`src/rtl/chess_clock_controller_pkg.sv`:
```
`default_nettype none
// +----------------------------------------------------------------------+
// | chess_pkg: shared state encoding and player constants for the clock. |
// | Revision: 1.0                                                        |
// +----------------------------------------------------------------------+
package chess_pkg;

    localparam int DEFAULT_TIME_WIDTH = 10;

    localparam logic PLAYER_WHITE = 1'b0;
    localparam logic PLAYER_BLACK = 1'b1;

    typedef enum logic [2:0] {
        ST_IDLE      = 3'd0,
        ST_READY     = 3'd1,
        ST_RUN_WHITE = 3'd2,
        ST_RUN_BLACK = 3'd3,
        ST_PAUSED    = 3'd4,
        ST_TIMEOUT   = 3'd5
    } state_e;

endpackage
`default_nettype wire

```
`src/rtl/chess_clock_controller_if.sv`:
```
`default_nettype none
// +----------------------------------------------------------------------+
// | chess_clock_controller_if: control pulses in, timer/status out.      |
// | Revision: 1.0                                                        |
// +----------------------------------------------------------------------+
interface chess_clock_controller_if #(
    parameter int TIME_WIDTH = chess_pkg::DEFAULT_TIME_WIDTH
);
    logic                  div_clock;
    logic                  new_game;
    logic                  start;
    logic                  pause;
    logic                  move_done;
    logic [TIME_WIDTH-1:0] white_time;
    logic [TIME_WIDTH-1:0] black_time;
    logic                  active_black;
    logic                  running;
    logic                  timeout;
    logic                  loser_black;
    logic                  div_reset;

    modport master (
        output div_clock, new_game, start, pause, move_done,
        input  white_time, black_time, active_black, running, timeout,
               loser_black, div_reset
    );

    modport slave (
        input  div_clock, new_game, start, pause, move_done,
        output white_time, black_time, active_black, running, timeout,
               loser_black, div_reset
    );
endinterface
`default_nettype wire

```
`src/rtl/chess_clock_controller_player_timer.sv`:
```
`default_nettype none
// +----------------------------------------------------------------------+
// | player_timer: loadable seconds down-counter with saturating increment.|
// | Revision: 1.0                                                        |
// +----------------------------------------------------------------------+
module player_timer #(
    parameter int TIME_WIDTH        = chess_pkg::DEFAULT_TIME_WIDTH,
    parameter int INITIAL_SECONDS   = 600,
    parameter int INCREMENT_SECONDS = 0
) (
    input  wire logic                  clock,
    input  wire logic                  reset,
    input  wire logic                  load_i,
    input  wire logic                  dec_i,
    input  wire logic                  inc_i,
    output logic      [TIME_WIDTH-1:0] time_o,
    output logic                       zero_next_o
);

    localparam logic [TIME_WIDTH:0]   C_INC  = (TIME_WIDTH+1)'(INCREMENT_SECONDS);
    localparam logic [TIME_WIDTH:0]   C_MAX  = {1'b0, {TIME_WIDTH{1'b1}}};
    localparam logic [TIME_WIDTH-1:0] C_INIT = TIME_WIDTH'(INITIAL_SECONDS);

    logic [TIME_WIDTH-1:0] count_q;
    logic [TIME_WIDTH-1:0] count_d;
    logic [TIME_WIDTH:0]   w_after_dec;
    logic [TIME_WIDTH:0]   w_after_inc;

    // Decrement first, then increment; the decrement never wraps below zero.
    assign w_after_dec = {1'b0, count_q}
                       - (((dec_i == 1'b1) && (count_q != '0)) ? (TIME_WIDTH+1)'(1) : '0);
    assign w_after_inc = w_after_dec + C_INC;

    always_comb begin
        count_d = count_q;
        if (load_i) begin
            count_d = C_INIT;
        end else if (inc_i) begin
            count_d = (w_after_inc > C_MAX) ? C_MAX[TIME_WIDTH-1:0]
                                            : w_after_inc[TIME_WIDTH-1:0];
        end else begin
            count_d = w_after_dec[TIME_WIDTH-1:0];
        end
    end

    always_ff @(posedge clock) begin
        if (!reset) begin
            count_q <= '0;
        end else begin
            count_q <= count_d;
        end
    end

    assign time_o      = count_q;
    assign zero_next_o = dec_i && (count_q == TIME_WIDTH'(1));

endmodule
`default_nettype wire

```
`src/rtl/chess_clock_controller.sv`:
```
`default_nettype none
// +----------------------------------------------------------------------+
// | chess_clock_controller: turn FSM, second-tick steering and flag-fall. |
// | Revision: 1.0                                                        |
// +----------------------------------------------------------------------+
module chess_clock_controller
    import chess_pkg::*;
#(
    parameter int TIME_WIDTH        = DEFAULT_TIME_WIDTH,
    parameter int INITIAL_SECONDS   = 600,
    parameter int INCREMENT_SECONDS = 0
) (
    input  wire logic              clock,
    input  wire logic              reset,
    chess_clock_controller_if.slave bus
);

    generate
        if ((INITIAL_SECONDS < 1) || (INITIAL_SECONDS >= (2 ** TIME_WIDTH))) begin : g_bad_initial
            $error("INITIAL_SECONDS must be in [1, 2**TIME_WIDTH - 1]");
        end
    endgenerate

    state_e state_q, state_d;
    logic   active_black_q, active_black_d;
    logic   loser_black_q, loser_black_d;
    logic   div_reset_q, div_reset_d;
    logic   running_q, timeout_q;
    logic   div_clock_q;

    logic   w_tick;
    logic   w_load;
    logic   w_dec_white, w_dec_black;
    logic   w_inc_white, w_inc_black;
    logic   w_white_zero, w_black_zero;
    logic   w_expires;

    assign w_tick      = bus.div_clock & ~div_clock_q;
    assign w_dec_white = w_tick && (state_q == ST_RUN_WHITE);
    assign w_dec_black = w_tick && (state_q == ST_RUN_BLACK);
    assign w_expires   = w_white_zero | w_black_zero;

    player_timer #(
        .TIME_WIDTH       (TIME_WIDTH),
        .INITIAL_SECONDS  (INITIAL_SECONDS),
        .INCREMENT_SECONDS(INCREMENT_SECONDS)
    ) u_white (
        .clock      (clock),
        .reset      (reset),
        .load_i     (w_load),
        .dec_i      (w_dec_white),
        .inc_i      (w_inc_white),
        .time_o     (bus.white_time),
        .zero_next_o(w_white_zero)
    );

    player_timer #(
        .TIME_WIDTH       (TIME_WIDTH),
        .INITIAL_SECONDS  (INITIAL_SECONDS),
        .INCREMENT_SECONDS(INCREMENT_SECONDS)
    ) u_black (
        .clock      (clock),
        .reset      (reset),
        .load_i     (w_load),
        .dec_i      (w_dec_black),
        .inc_i      (w_inc_black),
        .time_o     (bus.black_time),
        .zero_next_o(w_black_zero)
    );

    always_comb begin
        state_d        = state_q;
        active_black_d = active_black_q;
        loser_black_d  = loser_black_q;
        div_reset_d    = 1'b0;
        w_load         = 1'b0;
        w_inc_white    = 1'b0;
        w_inc_black    = 1'b0;
        // new_game overrides everything, including a tick arriving this cycle.
        if (bus.new_game) begin
            state_d        = ST_READY;
            w_load         = 1'b1;
            active_black_d = PLAYER_WHITE;
            loser_black_d  = 1'b0;
        end else begin
            case (state_q)
                ST_READY: begin
                    if (bus.start) begin
                        state_d        = ST_RUN_WHITE;
                        active_black_d = PLAYER_WHITE;
                        div_reset_d    = 1'b1;
                    end
                end
                ST_RUN_WHITE, ST_RUN_BLACK: begin
                    if (w_expires) begin
                        state_d       = ST_TIMEOUT;
                        loser_black_d = active_black_q;
                    end else if (bus.move_done) begin
                        w_inc_white    = (state_q == ST_RUN_WHITE);
                        w_inc_black    = (state_q == ST_RUN_BLACK);
                        state_d        = (state_q == ST_RUN_WHITE) ? ST_RUN_BLACK : ST_RUN_WHITE;
                        active_black_d = ~active_black_q;
                        div_reset_d    = 1'b1;
                    end else if (bus.pause) begin
                        state_d = ST_PAUSED;
                    end
                end
                ST_PAUSED: begin
                    if (bus.pause) begin
                        state_d     = active_black_q ? ST_RUN_BLACK : ST_RUN_WHITE;
                        div_reset_d = 1'b1;
                    end
                end
                default: begin
                end
            endcase
        end
    end

    always_ff @(posedge clock) begin
        if (!reset) begin
            state_q        <= ST_IDLE;
            active_black_q <= 1'b0;
            loser_black_q  <= 1'b0;
            div_reset_q    <= 1'b1;
            running_q      <= 1'b0;
            timeout_q      <= 1'b0;
            div_clock_q    <= 1'b0;
        end else begin
            state_q        <= state_d;
            active_black_q <= active_black_d;
            loser_black_q  <= loser_black_d;
            div_reset_q    <= div_reset_d;
            running_q      <= (state_d == ST_RUN_WHITE) || (state_d == ST_RUN_BLACK);
            timeout_q      <= (state_d == ST_TIMEOUT);
            div_clock_q    <= bus.div_clock;
        end
    end

    assign bus.active_black = active_black_q;
    assign bus.loser_black  = loser_black_q;
    assign bus.div_reset    = div_reset_q;
    assign bus.running      = running_q;
    assign bus.timeout      = timeout_q;

endmodule
`default_nettype wire

```
`src/flat_wrapper.sv`:
```
// flat-port wrapper written by rule: the top's interface ports become plain ports
module chess_clock_controller_flat import chess_pkg::*;
#(
    parameter int TIME_WIDTH        = DEFAULT_TIME_WIDTH,
    parameter int INITIAL_SECONDS   = 600,
    parameter int INCREMENT_SECONDS = 0
)
  (clock, reset, bus_div_clock, bus_new_game, bus_start, bus_pause, bus_move_done, bus_white_time, bus_black_time, bus_active_black, bus_running, bus_timeout, bus_loser_black, bus_div_reset);
  chess_clock_controller_if #(.TIME_WIDTH(TIME_WIDTH)) bus_i ();
  input  wire logic clock;
  input  wire logic reset;
  input wire logic [$bits(bus_i.div_clock)-1:0] bus_div_clock;
  input wire logic [$bits(bus_i.new_game)-1:0] bus_new_game;
  input wire logic [$bits(bus_i.start)-1:0] bus_start;
  input wire logic [$bits(bus_i.pause)-1:0] bus_pause;
  input wire logic [$bits(bus_i.move_done)-1:0] bus_move_done;
  output wire logic [$bits(bus_i.white_time)-1:0] bus_white_time;
  output wire logic [$bits(bus_i.black_time)-1:0] bus_black_time;
  output wire logic [$bits(bus_i.active_black)-1:0] bus_active_black;
  output wire logic [$bits(bus_i.running)-1:0] bus_running;
  output wire logic [$bits(bus_i.timeout)-1:0] bus_timeout;
  output wire logic [$bits(bus_i.loser_black)-1:0] bus_loser_black;
  output wire logic [$bits(bus_i.div_reset)-1:0] bus_div_reset;
  assign bus_i.div_clock = bus_div_clock;
  assign bus_i.new_game = bus_new_game;
  assign bus_i.start = bus_start;
  assign bus_i.pause = bus_pause;
  assign bus_i.move_done = bus_move_done;
  assign bus_white_time = bus_i.white_time;
  assign bus_black_time = bus_i.black_time;
  assign bus_active_black = bus_i.active_black;
  assign bus_running = bus_i.running;
  assign bus_timeout = bus_i.timeout;
  assign bus_loser_black = bus_i.loser_black;
  assign bus_div_reset = bus_i.div_reset;
  chess_clock_controller #(.TIME_WIDTH(TIME_WIDTH), .INITIAL_SECONDS(INITIAL_SECONDS), .INCREMENT_SECONDS(INCREMENT_SECONDS)) u_core (.clock(clock), .reset(reset), .bus(bus_i));
endmodule
```
`config.mk`:
```
export PLATFORM = ihp-sg13g2
export DESIGN_NAME = chess_clock_controller_flat
export DESIGN_NICKNAME = d
export VERILOG_FILES = /design/src/rtl/chess_clock_controller_pkg.sv /design/src/rtl/chess_clock_controller_if.sv /design/src/rtl/chess_clock_controller_player_timer.sv /design/src/rtl/chess_clock_controller.sv /design/src/flat_wrapper.sv
export SDC_FILE = /design/constraint.sdc
export NUM_CORES = 1
export LEC_CHECK = 0
export CORE_MARGIN = 25
export CORE_UTILIZATION = 57
export CTS_CLUSTER_DIAMETER = 80
export DETAILED_ROUTE_END_ITERATION = 6
export DONT_BUFFER_PORTS = 1
export PLACE_DENSITY = 0.75
export REMOVE_ABC_BUFFERS = 1
export SETUP_SLACK_MARGIN = 0.5
export SYNTH_ARGS = -nofsm -noshare
export SYNTH_HDL_FRONTEND = slang
export SYNTH_SLANG_ARGS = --single-unit
```
`constraint.sdc`:
```
create_clock -name clock -period 1.6 [get_ports clock]
set_clock_uncertainty 0.2 [all_clocks]
set_input_delay 0.08 -clock clock [delete_from_list [all_inputs] [get_ports clock]]
set_output_delay 0.08 -clock clock [all_outputs]
set_load 0.005 [all_outputs]
```
---- Yosys cells after proc, flatten, opt, wreduce, memory -nomap -nowiden ----
Index checks and enable logic that the tools add are counted.
word-level totals
  register bits after elaboration ......... 29
  input port bits ......................... 7
  output and inout bits ................... 25
  word-level logic and storage cells ...... 83
cells by class
  $add $sub $neg .......................... 2
  $lt $le $gt $ge ......................... 2
  equal/unequal tests ..................... 12
  mux-type cells .......................... 36
  bitwise operators ....................... 5
  reductions and logical operators ........ 15
operators by type and width
  cell                                                                     count
  10-bit two-way mux                                                       6
  11-bit by 10-bit > comparator with 1-bit output (second input constant)  2
  10-bit by 1-bit subtractor with 11-bit output                            2
  1-bit two-way mux                                                        21
  10-bit by 1-bit == test with 1-bit output (second input constant)        2
  10-bit nonzero test                                                      2
  3-bit two-way mux                                                        6
  3-bit by 2-bit == test with 1-bit output (second input constant)         4
  3-bit case mux with 3 select lines                                       1
  3-bit == test (second input constant)                                    2
  1-bit logical AND                                                        6
  2-bit inequality test (second input constant)                            3
  2-bit OR reduction                                                       3
  4-bit AND reduction                                                      1
  3-bit by 1-bit == test with 1-bit output (second input constant)         1
  1-bit NOT                                                                3
  1-bit case mux with 3 select lines                                       1
  1-bit case mux with 2 select lines                                       1
  2-bit AND reduction                                                      1
  2-bit nonzero test                                                       1
  1-bit bitwise AND                                                        1
  1-bit logical OR                                                         1
  1-bit OR                                                                 1

---- Logic depth before layout (Yosys ltp) ----
  depth in word-level cells ............... 10
  mapped depth ............................ 7
  gate-level depth less buffers ........... 5

---- Hierarchy ----
Synthesis repeated with hierarchy kept, for this count alone.
second synthesis, totals
  cell total of the unflattened synthesis .. 196
  area, all modules ....................... 3,118.9 um^2
modules (own cells, without submodules)
  module                         times used  cells each  area each (um^2)  sequential area each (um^2)
  player_timer (u_core.u_white)  1           67          1,048.7           489.9
  player_timer (u_core.u_black)  1           65          1,041.5           489.9
  chess_clock_controller         1           64          1,028.8           440.9

---- Worst setup path after synthesis ----
No wires, ideal clock.
  kind .................................... reg2reg
  start ................................... register u_core.u_black.count_q[1] (netlist: u_core.u_black.time_o[1])
  end ..................................... register u_core.active_black_q (netlist: u_core.bus.active_black)
  library setup time ...................... 0.126 ns
  arrival ................................. 0.983 ns
  required time ........................... 1.274 ns
  path slack .............................. 0.291 ns
  cell stages (with the launch flop) ...... 7
  buffers on the path ..................... 1
  period minus slack after synthesis ...... 1.309 ns
  path through ............................ dfrbpq_1 > or3_1 > nor4_2 > a22oi_1 > buf_4 > a21o_1 > a21oi_2
between the ends
  longest elaborated chain between the ends .. 5
ends and longest elaborated chain
  element                                    line                                       source
  from (decl)                                chess_clock_controller_player_timer.sv:24  logic [TIME_WIDTH-1:0] count_q;
  from (signal assigned)                     chess_clock_controller_player_timer.sv:50  count_q <= count_d;
  10-bit by 1-bit == test with 1-bit output  chess_clock_controller_player_timer.sv:55  assign zero_next_o = dec_i && (count_q == TIME_WIDTH'(1));
  1-bit logical AND                          chess_clock_controller_player_timer.sv:55
  1-bit OR                                   chess_clock_controller.sv:41               assign w_expires = w_white_zero | w_black_zero;
  2-bit inequality test (no source line)     n/a
  4-bit AND reduction (no source line)       n/a
  to (signal assigned)                       chess_clock_controller.sv:131              active_black_q <= active_black_d;
  to (decl)                                  chess_clock_controller.sv:25               logic active_black_q, active_black_d;
Every way passes these cells.
A chain may end at the register's enable or synchronous reset.

---- Final worst setup path ----
  start ................................... register u_core.u_black.count_q[2] (netlist: u_core.u_black.time_o[2])
  end ..................................... register u_core.u_black.count_q[6] (netlist: u_core.u_black.time_o[6])
between the ends
  longest elaborated chain between the ends .. 8
  elaborated cells on any way between the ends .. 14
  those cells by class .................... add/sub: 1; order compare: 1; eq/ne: 1; mux: 7; bitwise: 1; reduce/logical: 3
ends and longest elaborated chain
  element                                                                               line                                                                                  source
  10-bit nonzero test or 10-bit by 1-bit == test with 1-bit output (tied branches)      chess_clock_controller_player_timer.sv:31, chess_clock_controller_player_timer.sv:55
  1-bit logical AND, on equally long branches                                           chess_clock_controller_player_timer.sv:31, chess_clock_controller_player_timer.sv:55
  1-bit two-way mux or 1-bit OR (tied branches)                                         chess_clock_controller_player_timer.sv:31, chess_clock_controller.sv:41
  10-bit by 1-bit subtractor with 11-bit output or 1-bit two-way mux (tied branches)    chess_clock_controller_player_timer.sv:31, chess_clock_controller.sv:95
  11-bit by 10-bit > comparator with 1-bit output or 1-bit two-way mux (tied branches)  chess_clock_controller_player_timer.sv:39, chess_clock_controller.sv:86
  10-bit two-way mux or 1-bit two-way mux (tied branches)                               chess_clock_controller_player_timer.sv:39, chess_clock_controller.sv:80
  10-bit two-way mux *                                                                  chess_clock_controller_player_timer.sv:38                                             end else if (inc_i) begin
  10-bit two-way mux *                                                                  chess_clock_controller_player_timer.sv:36                                             if (load_i) begin
Every way passes the cells marked *; elsewhere a longest branch is shown, timed or not.

==> impl_metrics.json <==
{
  "status": "finished, final reports clean",
  "drv_slew": 0,
  "seqPwrFrac": 0.660,
  "worstPathCellList": "or3_1 -> buf_2 -> or3_1 -> buf_2 -> o21ai_1 -> nor2b_2 -> a21oi_1",
  "first_global_vias": 1480,
  "antenna_cells": 0,
  "die_w_microns": 121.3,
  "synth_top_cell_area_share": 0.4903,
  "htree_levels": 3,
  "path_buf_inv": 2,
  "antenna_found_initial": 0,
  "drive_above_1_share": 0.2500,
  "die_h_microns": 121.3,
  "path_delay_family": "simple AND/OR/NAND/NOR gates",
  "ys_seq_area_frac": 0.4903,
  "core_area_sq_um": 4801,
  "clk_latency_ns": 0.21,
  "cp.arrival_ns": 1.27,
  "required_ns": 1.49,
  "cts_tree": "done",
  "numCtsBuffers": 9,
  "synth_area_per_cell_sq_um": 16.19,
  "tightest_slew_ns": 0.1967,
  "startpoint_type": "flip-flop",
  "grt_pass1_wl_microns": 10050,
  "cp_slowest_cell": "dfrbpq_2",
  "dp_hpwl_microns": 4363,
  "finish.net_count": 274,
  "p_int_w": 0.001281,
  "finalCritPeriodShare": 0.8598,
  "start_util": 0.6036,
  "rows": 18,
  "yosys.area.top_type": "dfrbpq_1",
  "multi_input_area_sq_um": 1504,
  "synth_area_sq_um": 2898,
  "rsz0062_at_grt": "yes",
  "critPathKind": "flip-flop to flip-flop",
  "cp_max_fo": 4,
  "maxCapViolations": 0,
  "synth_mux_area_frac": 0.01252,
  "cts.sinks": 29,
  "synth_compound_area_frac": 0.1309,
  "hold_violations": 0,
  "yosysWarningCount": 1,
  "setup_violations": 0,
  "yosysUniqueCellTypes": 32,
  "drt-total-wl_microns": 7253,
  "p_leak_nw": 80.06,
  "fanout_violations": 0,
  "vias": 1714,
  "combPwrFrac": 0.093,
  "min_path_type": "input port to flip-flop",
  "numPortBuffers": 0,
  "postSynthCellCount": 179,
  "synth-seq-cells": 29,
  "grt_max_degree": 9,
  "clkTransAtPathRegs_ns": 0.04,
  "synth-simple-area-share": 0.2937,
  "synth-xor-area-share": 0.03006,
  "grt_overflow": 0,
  "final_common_cell": "tiehi",
  "power_density_nw_per_um2": 388.7,
  "max-vdd-ir-drop_uv": 4234,
  "ff_latch_area_sq_um": 1442,
  "antenna_left": 0,
  "setup_tns_ns": 0,
  "slew_headroom": 0.9216,
  "place_congestion": 0.5128,
  "fill_cells": 174,
  "firstDrtPassIters": 4,
  "drc": 0,
  "tapCellCount": 0,
  "yosys-top-cells-area": "dfrbpq_1 (49%), a21oi_1 (7.5%), nor2_1 (5.0%)",
  "p_sw_frac": 0.1713,
  "avgViaCountPerCell": 6.396,
  "power.switching_w": 0.0002648,
  "clockBufferDepth": 2,
  "synth_comb_area_leader": "simple AND/OR/NAND/NOR gates",
  "total_power_w": 0.001546,
  "end_kind": "flip-flop",
  "root_buffer": "buf_4",
  "drt_iter0_drc": 188,
  "clock_power_share": 0.247,
  "layout_min_cycle_time_ns": 1.376,
  "ios": 32,
  "fp.dieArea_sq_um": 14710,
  "final_cell_mix": "tiehi (29), buf_1 (26), a21oi_1 (20)",
  "wl_per_cell_microns": 27.06,
  "area_growth_pct": 37.26,
  "grt_usage": 0.06401,
  "slowest_delay_ns": 0.22,
  "fmax_ghz": 0.7269
}
-- per-stage QoR --
step	util	std cells	hold WS, ns	setup slack [ns]	instance area (sq um)
final	0.8284	268	0.03111	0.2242	3977
after global routing	0.8284	268	0.03146	0.1292	3977
after CTS	0.7698	249	-0.1467	0.3046	3696
after detailed placement	0.6470	210	-0.03095	0.1497	3106
after global placement	0.6470	210	-0.02840	0.2156	3106
after floorplan	-	200	-0.03346	0.1986	3034
-- logic make-up after synthesis --
kind of cell,count (synthesis)
other cells,1
mux,2
buf+inv,16
compound gates,40
simple gates,85
xor+xnor,6
flops,29
-- layout make-up --
type / count / area share
flip-flops and latches: 29 / 0.3627
tie cells: 29 / 0.05292
multi-input cells: 133 / 0.3782
repair buffers: 56 / 0.1556
clock inverters: 3 / 0.004106
clock buffers: 9 / 0.03285
inverters: 9 / 0.01369
-- metal layers --
layer   GRT usage  wire [microns]  part of all wire
Metal5          0              12            0.0017
Metal4   0.007846             863              0.12
Metal3    0.08583            2586              0.36
Metal2     0.1739            3790              0.52
-- path summary, 6_finish.rpt --
kind	cells after the start	start	slack [ns]	endpoint
setup / recovery	7	u_core.u_black.time_o[2]$_SDFF_PP0_	0.22	u_core.u_black.time_o[6]$_SDFF_PN0_
hold / removal	6	bus_div_clock	0.03	u_core.u_white.time_o[7]$_SDFF_PP0_
setup reg to reg	7	u_core.u_black.time_o[2]$_SDFF_PP0_	0.22	u_core.u_black.time_o[6]$_SDFF_PN0_
hold reg to reg	2	u_core.bus.loser_black$_SDFFE_PP0P_	0.12	u_core.bus.loser_black$_SDFFE_PP0P_
-- cells in the mapped netlist --
master,count
a221oi_1,1
nand2_1,10
dfrbpq_1,29
a21o_1,1
xnor2_1,5
buf_1,4
nand3b_1,2
a21oi_1,24
and4_1,2
mux2_1,2
inv_1,9
nor3_1,7
or4_1,8
a21oi_2,1
nor2_1,20
nor4_1,5
and2_1,2
a22oi_1,1
buf_4,2
or3_1,4
o21ai_1,12
xor2_1,1
tiehi,1
or2_1,2
nand2b_2,1
nor2_2,1
nand2b_1,6
nor4_2,3
nand3_1,3
nand4_1,2
nor2b_1,7
buf_2,1
-- flip-flops by register name (all words and copies together), names as in the netlist --
register	cells
u_core.bus.active_black	1
u_core.bus.div_reset	1
u_core.bus.loser_black	1
u_core.bus.running	1
u_core.bus.timeout	1
u_core.div_clock_q	1
u_core.state_q	3
u_core.u_black.time_o	10
u_core.u_white.time_o	10
-- worst reg2reg max path, stage by stage, from the launching register on --
cell	delay (ns)
dfrbpq_2	0.22
or3_1	0.19
buf_2	0.09
or3_1	0.18
buf_2	0.10
o21ai_1	0.09
nor2b_2	0.12
a21oi_1	0.06
-- power by group through the flow --
stage                     registers, W  clock network [W]  logic [W]
final                          0.00102           0.000381   0.000144
after global routing           0.00102           0.000421   0.000157
after CTS                      0.00102           0.000390   0.000111
after detailed placement       0.00103                  0  0.0000777
after global placement         0.00103                  0  0.0000744
after floorplan                0.00102                  0  0.0000581
-- repair_timing --
item,4_1_cts,5_1_grt
setup endpoints to repair,28,28
pin swaps,20,28
hold buffers,12,3
setup buffers,15,16
gates resized for setup,27,23
endpoints found under the hold margin,21,5
Note: power is estimated with default switching activity, not from simulation.
